--- config.mk ---
export PLATFORM = asap7
export DESIGN_NAME = syn_updown_counter_mod
export DESIGN_NICKNAME = d
export VERILOG_FILES = /design/src/rtl/counter_pkg.sv /design/src/rtl/counter_next_val.sv /design/src/rtl/syn_updown_counter_mod.sv
export SDC_FILE = /design/constraint.sdc
export NUM_CORES = 1
export LEC_CHECK = 0
export ABC_AREA = 1
export BUFFER_PORTS_ARGS = -buffer_cell BUFx2_ASAP7_75t_R
export CAP_MARGIN = 20
export CORE_AREA = 1 1 5.1 5.3
export CORNER = TC
export DETAILED_ROUTE_END_ITERATION = 6
export DIE_AREA = 0 0 6.1 6.3
export SLEW_MARGIN = 20
export SYNTH_ARGS = -nofsm -noshare
export SYNTH_HDL_FRONTEND = slang
export SYNTH_SLANG_ARGS = --single-unit
--- constraint.sdc ---
# times in ps, capacitances in fF
create_clock -name clk -period 560 [get_ports clk]
set_input_delay 28 -clock clk [delete_from_list [all_inputs] [get_ports clk]]
set_output_delay 28 -clock clk [all_outputs]
set_load 0.5 [all_outputs]
--- src/rtl/counter_pkg.sv ---
// rtl/counter_pkg.sv - shared constants and parameter checks for counter blocks (COUNTER_SATURATE_EN aware)
package counter_pkg;

    // Direction encoding on up_dn
    localparam logic DIR_UP   = 1'b1;
    localparam logic DIR_DOWN = 1'b0;

    // True when MODULUS fits a WIDTH-bit register and gives at least two states
    function automatic bit modulus_is_legal(input int unsigned width, input longint unsigned modulus);
        if (width == 0 || width > 63) begin
            return 1'b0;
        end
        return (modulus >= 64'd2) && (modulus <= (64'd1 << width));
    endfunction

endpackage

--- src/rtl/counter_next_val.sv ---
// rtl/counter_next_val.sv - next-state, wrap and terminal-count logic (COUNTER_SATURATE_EN selects saturation)
module counter_next_val
    import counter_pkg::*;
#(
    parameter int WIDTH   = 4,
    parameter int MODULUS = 16
) (
    input  logic [WIDTH-1:0] count,
    input  logic             en,
    input  logic             up_dn,
    input  logic             load,
    input  logic [WIDTH-1:0] load_val,
    output logic [WIDTH-1:0] next_count,
    output logic             wrap_next,
    output logic             tc
);

    // Top of the count range; the extended modulus lets load clamping work when MODULUS == 2**WIDTH
    localparam logic [WIDTH-1:0] MAX_VAL = WIDTH'(MODULUS - 1);
    localparam logic [WIDTH:0]   MOD_EXT = (WIDTH+1)'(MODULUS);

    logic             at_max;
    logic             at_zero;
    logic             load_too_big;
    logic [WIDTH-1:0] load_clamped;
    logic [WIDTH-1:0] count_inc;
    logic [WIDTH-1:0] count_dec;

    assign at_max       = (count == MAX_VAL);
    assign at_zero      = (count == '0);
    assign load_too_big = ({1'b0, load_val} >= MOD_EXT);
    assign load_clamped = load_too_big ? MAX_VAL : load_val;
    assign count_inc    = count + WIDTH'(1);
    assign count_dec    = count - WIDTH'(1);

    // Combinational so a cascaded stage sees the carry in the same cycle; load does not mask it
    assign tc = en & ((up_dn == DIR_UP) ? at_max : at_zero);

    // Priority: load, then enabled count, otherwise hold
    always_comb begin
        next_count = count;
        wrap_next  = 1'b0;
        if (load) begin
            next_count = load_clamped;
        end else if (en) begin
            if (up_dn == DIR_UP) begin
                if (at_max) begin
`ifdef COUNTER_SATURATE_EN
                    next_count = MAX_VAL;
`else
                    next_count = '0;
                    wrap_next  = 1'b1;
`endif
                end else begin
                    next_count = count_inc;
                end
            end else begin
                if (at_zero) begin
`ifdef COUNTER_SATURATE_EN
                    next_count = '0;
`else
                    next_count = MAX_VAL;
                    wrap_next  = 1'b1;
`endif
                end else begin
                    next_count = count_dec;
                end
            end
        end
    end

endmodule

--- src/rtl/syn_updown_counter_mod.sv ---
// rtl/syn_updown_counter_mod.sv - modulo up/down counter with load, tc and wrap pulse (COUNTER_SATURATE_EN selects saturation)
module syn_updown_counter_mod
    import counter_pkg::*;
#(
    parameter int WIDTH   = 4,
    parameter int MODULUS = 16
) (
    input  logic             clk,
    input  logic             reset,
    input  logic             en,
    input  logic             up_dn,
    input  logic             load,
    input  logic [WIDTH-1:0] load_val,
    output logic [WIDTH-1:0] count,
    output logic             tc,
    output logic             wrap
);

    // Reject parameter sets whose range cannot be represented
    generate
        if (!modulus_is_legal(WIDTH, longint'(MODULUS))) begin : g_bad_modulus
            $error("syn_updown_counter_mod: MODULUS must satisfy 2 <= MODULUS <= 2**WIDTH");
        end
    endgenerate

    logic [WIDTH-1:0] next_count;
    logic             wrap_next;

    counter_next_val #(
        .WIDTH   (WIDTH),
        .MODULUS (MODULUS)
    ) u_next_val (
        .count      (count),
        .en         (en),
        .up_dn      (up_dn),
        .load       (load),
        .load_val   (load_val),
        .next_count (next_count),
        .wrap_next  (wrap_next),
        .tc         (tc)
    );

    // Count and wrap registers; wrap is a one-cycle echo of the wrap decision
    always_ff @(posedge clk or negedge reset) begin
        if (!reset) begin
            count <= '0;
            wrap  <= 1'b0;
        end else begin
            count <= next_count;
            wrap  <= wrap_next;
        end
    end

endmodule

==> impl_metrics.toml, run 1 <==
[timing]
worst_slack_ps = 301
rsz0062_at_grt = "no"
slew_headroom = 0.753
final-max-slew-violation-count = 0
hold_viol_final = 1
worst_slew_pin_slew_ps = 78.9
setup-tns-final_ps = 0
finalCriticalPeriod_ps = 259
setup_violations = 0
fin_worst_skew_ps = 0.436
timing.final.crit_share = 0.462
max_freq_mhz = 3870
hold_slack_ps = -0.404

[drt]
wl_per_cell_um = 1.16
wl_m3_um = 52
vias_per_cell = 4.64
wl_m2_um = 41
wl_m4_um = 16
detail-route-antenna-nets = 0
drt_first_pass_iters = 1
drt_iter0_drc = 0
drc = 0
vias = 450
drt-total-wl_um = 113

[clocking]
path_clk_slew_ps = 14
numCtsBuffers = 3
root_buffer = "BUFx2"
cts_max_path_buffers = 2
post_cts_resized = 0
clk_latency_ps = 35
htree_num_levels = 1
clock-sinks = 5
cts_tree = "built"
cts_post_setup_buffers_inserted = 0

[cells_and_area]
stdcell_area_um2 = 8.38
nets = 77
insertedDiodeCount = 0
n_fill_cell = 97
area_delta_synth_final_pct = 33.7
stdcell_count = 97
drive_gt1_frac = 0.463

[global_routing]
use_m4 = 0.0287
grt.m2_usage = 0.0807
grt-ovfl-total = 0
grtUsagem3 = 0.0708
grt_pass1_vias = 481
grt_pass1_wl_um = 189
grtUsageTotal = 0.0393
top_usage_layer = "M2"
grt_max_degree = 8

[worst_setup_path]
path_delay_family = "flip-flops"
cp_slowest_stage_delay_ps = 83
worst_setup_path_end_kind = "output pin"
crit_top_cell = "NOR2x2"
crit_arrival_ps = 231
slowest_stage = "DFFASRHQNx1"
critical_path_class = "register to output pin"
path_max_fanout = 5
critPathBufInv = 1
startpoint_type = "register"
crit_chain = "NAND2x2 -> NOR2x2 -> OAI21x1 -> NOR2x2 -> BUFx2"
crit_required_ps = 532

[synth]
ys_top_cells_by_area = "DFFASRHQNx1 30%, OAI21x1 9.3%, AOI22x1 7.0%"
synth_seq_cells = 5
syn_inst = 46
yosys-top-cells-count = "6 x INVx1, 5 x DFFASRHQNx1, 5 x OAI21x1"
synth_top_area_frac = 0.302
syn_area_per_cell_um2 = 0.136
synth_cell_types = 19
yosysWarnings = 1
ys_seq_area_frac = 0.302
async_reset_ff_frac = 1.00
syn_area_um2 = 6.27
ys.flop_type = "DFFASRHQNx1"
yosys.cell_count.top_type = "INVx1"
yosys.area.top_type = "DFFASRHQNx1"

[run]
drv_cap = 0

[floorplan]
die_height_um = 6.30
start_util = 0.382
io_pins = 15
fp.dieW_um = 6.10
die-area_um2 = 38.4
coreArea_um2 = 16.4
num_rows = 15

[pwr]
power_density_nw_per_um2 = 4320
irDropWorstVdd_mv = 0.651
leakagePower_nw = 5.28

[placement]
dpl.cell_count = 92
dpl_cell_area_um2 = 8.02
place_ws_ps = 341
dp_hpwl_um = 97.7
portBuffers = 14
globalplace.congestion = 0.479

[worst_hold_path]
worstHoldPathType = "input port to async pin"

[outcome]
violations = "negative hold slack"
status = "complete, but fails checks"
==> logic make-up after synthesis <==
| kind of cell | count (synthesis) | share of synthesized area |
|---|---|---|
| XOR/XNOR | 1 | 0.0279 |
| other | 1 | 0.00698 |
| AO/OA/AOI/OAI | 13 | 0.244 |
| AND/OR/NAND/NOR | 15 | 0.288 |
| flip-flops | 5 | 0.302 |
| buffers and inverters | 11 | 0.130 |
==> area by class of cell <==
class                   instances  area, um^2  share of cell area
multi-input cells              29        3.51               0.419
flip-flops and latches          5        1.90               0.226
repair buffers                 15        1.09               0.130
well taps                      30       0.875               0.104
inverters                       9       0.496              0.0591
clock buffers                   4       0.292              0.0348
tie cells                       5       0.219              0.0261
==> worst register-to-register path: stages, from the launching register on <==
cell and delay, ps:
DFFASRHQNx1 83, NAND2x2 31, NOR2x2 16, OAI21x1 25, XOR2x1 16, OAI21x1 13
==> power breakdown <==
group | total [mW] | switching (mW) | internal [mW] | leakage [nW]
Clock | 0.0117 | 0.00455 | 0.00715 | 0.273
Combinational | 0.0130 | 0.00725 | 0.00571 | 4.17
Sequential | 0.0115 | 0.00213 | 0.00938 | 0.839
==> layout by cell type, fill, tap and decap left out <==
cell / n
AND2x2: 2
AND2x4: 1
AO21x1: 4
AO221x2: 1
AOI22x1: 3
BUFx2: 19
DFFASRHQNx1: 5
INVx1: 6
INVx2: 2
INVx6: 1
NAND2x1: 1
NAND2x2: 2
NOR2x1: 4
NOR2x2: 3
NOR3x1: 2
OAI21x1: 5
TIEHIx1: 5
XOR2x1: 1
==> stage by stage <==
stage          power, mW  utilization
5_1_grt           0.0374        0.511
4_1_cts           0.0362        0.511
6_report          0.0362        0.511
2_1_floorplan     0.0219            -
3_5_place_dp      0.0245        0.489
3_3_place_gp      0.0246        0.489
==> what timing repair did <==
action / in CTS / in global routing
hold buffers: 1 / 0
setup endpoints to repair: 0 / 0
endpoints found under the hold margin: 5 / 0
==> flip-flops by register name, indices dropped and copies added (netlist names) <==
register,cells
wrap,1
count,4
==> final timing paths <==
check | from | slack, ps | end | cells after the start
min in group clk | load_val[3] | 12 | count[3] | 3
hold reg to reg | count[3] | 81 | count[3] | 3
setup / recovery | count[0] | 301 | tc | 5
setup reg to reg | count[0] | 359 | count[3] | 5
hold / removal | reset | -0.4 | wrap | 2
max in group asynchronous | reset | 544 | count[2] | 2
==> routing by layer <==
layer / vias to the layer above / share of wire
M2: 231 / 0.36
M4: 4 / 0.14
M3: 35 / 0.46
M5: 0 / 0.027
M1: 180 / -
M6: 0 / 0
M7: - / 0
No activity file was read; power rests on OpenSTA's default activity.
==> run 2, diff against run 1 <==
PLACE_DENSITY = 0.66   (was unset)
clock period = 210 ps   (was 560 ps; I/O delays follow)
==> run 2 against run 1 <==
The flow finishes with violations (negative setup slack); critical path type unchanged; critical endpoint unchanged; worst setup slack worse by 310 ps; non-clock buffer count is 14 higher; via count up 13%; largest cell class unchanged; clock skew increased by 0.95 ps; die area unchanged.
==> impl_metrics.toml, run 2 (synthesized netlist as in run 1, its figures left out) <==
[outcome]
status = "complete, but fails checks"
violations = "negative setup slack"

[run]
drv_cap = 0

[clocking]
numCtsBuffers = 3
root_buffer = "BUFx2"
clk_latency_ps = 35
cts_max_path_buffers = 2
path_clk_slew_ps = 12
htree_num_levels = 1
cts_tree = "built"
clock-sinks = 5

[floorplan]
die_height_um = 6.30
coreArea_um2 = 16.4
io_pins = 15
num_rows = 15
fp.dieW_um = 6.10
die-area_um2 = 38.4
start_util = 0.382

[cells_and_area]
largest_register_ffs = 4
area_delta_synth_final_pct = 56.1
insertedDiodeCount = 0
reg.largest.list = "count: 4 flops, wrap: 1 flops"
mostFrequentLayoutCells = "23 x BUFx2, 8 x BUFx3, 6 x INVx1"
final_common_cell = "BUFx2"
utilization = 0.596
seq_area_um2 = 1.90
multiInputGateArea_um2 = 3.63
n_fill_cell = 99
top_register = "count"
nets = 91
drive_gt1_frac = 0.580

[placement]
dp_hpwl_um = 98.9
globalplace.congestion = 0.493
portBuffers = 14
place_ws_ps = 6.19

[pwr]
irDropWorstVdd_mv = 2.65
leakagePower_nw = 7.10
seqPwrFrac = 0.258
combPwrFrac = 0.463
clkPwrFrac = 0.279
internal_power_mw = 0.0688
power_density_nw_per_um2 = 11000
p_switching_mw = 0.0392
power.share.switching = 0.363

[worst_setup_path]
critical_path_class = "register to output pin"
path_max_fanout = 5
worst_setup_path_end_kind = "output pin"
startpoint_type = "register"
crit_arrival_ps = 206
crit_required_ps = 200

[drt]
drt_iter0_drc = 1
drt_first_pass_iters = 2
drt-total-wl_um = 124
drc = 0
vias_per_cell = 4.58
wl_per_cell_um = 1.12
detail-route-antenna-nets = 0
vias = 508

[timing]
setup_violations = 2
rsz0062_at_grt = "yes"
finalCriticalPeriod_ps = 216
worst_slew_pin_slew_ps = 48.8
fin_worst_skew_ps = 1.38
worst_slack_ps = -6.03
max_freq_mhz = 4630
final-max-slew-violation-count = 0
slew_headroom = 0.848
hold_viol_final = 0
timing.final.crit_share = 1.03

[global_routing]
grt_pass1_wl_um = 214
grt_pass1_vias = 537
grtUsageTotal = 0.0457
grt_max_degree = 8
grt-ovfl-total = 0

[worst_hold_path]
worstHoldPathType = "input port to register"
-- run 2: cell types whose count changed in the layout (fill, tap and decap cells not counted) --
cell,before,now
NOR2x2,3,5
BUFx6f,0,2
BUFx2,19,23
BUFx3,0,8
NOR2x1,4,2
-- run 2: final timing paths --
path | to | slack (ps) | startpoint | depth (start not counted)
worst max register to register | count[3] | -5 | count[1] | 6
min in group asynchronous | count[1] | 14 | reset | 4
worst min register to register | count[3] | 83 | count[3] | 3
max in group asynchronous | count[3] | 180 | reset | 4
worst min-delay path | count[0] | 5 | load_val[0] | 2
worst max-delay path | tc | -6 | count[0] | 6
-- run 2: layout make-up --
cell class,instances,share of cell area
inverter,9,0.0507
sequential,5,0.194
timing repair buffer,29,0.243
tap,30,0.0894
multi-input combinational,29,0.371
tie,5,0.0224
clock buffer,4,0.0298
-- run 2: per-layer routing --
layer / up-vias / wire length [um] / track usage / part of all wire
M1: 208 / - / - / -
M3: 26 / 61 / 0.0887 / 0.49
M5: 0 / 7 / 0.0218 / 0.056
M6: 0 / 0 / 0 / 0
M4: 9 / 11 / 0.0367 / 0.089
M2: 265 / 43 / 0.0784 / 0.35
M7: - / 0 / 0 / 0
-- run 2: what timing repair did --
action                     CTS  global route
resized for setup            3             0
setup endpoints to repair    1             3
hold endpoints to repair     8             0
pin swaps                    4             2
setup buffers                8             0
hold buffers                 6             0
gates cloned                 0             0
-- run 2: critical path, stage by stage, from the launching register on --
cell and delay [ps]:
DFFASRHQNx1 59, BUFx6f 26, NAND2x2 16, NOR2x2 14, OAI21x1 22, NOR2x2 14, BUFx3 19
-- run 2: stage by stage --
step	TNS [ps]	hold WS (ps)	power, mW	instance area, um^2	instances
2_1_floorplan	0	-10.7	0.0583	6.44	50
3_3_place_gp	0	7.14	0.0663	8.11	93
3_5_place_dp	0	6.93	0.0665	8.11	93
4_1_cts	-9.25	4.58	0.109	9.78	111
5_1_grt	-34.7	3.60	0.112	9.78	111
6_report	-11.3	4.64	0.108	9.78	111
-- run 2: power groups by stage --
stage / combinational (mW) / clock [mW] / sequential (mW)
finish: 0.0500 / 0.0301 / 0.0279
detailed placement: 0.0357 / 0 / 0.0308
global placement: 0.0356 / 0 / 0.0307
floorplan: 0.0293 / 0 / 0.0290
global route: 0.0525 / 0.0316 / 0.0282
CTS: 0.0503 / 0.0303 / 0.0279
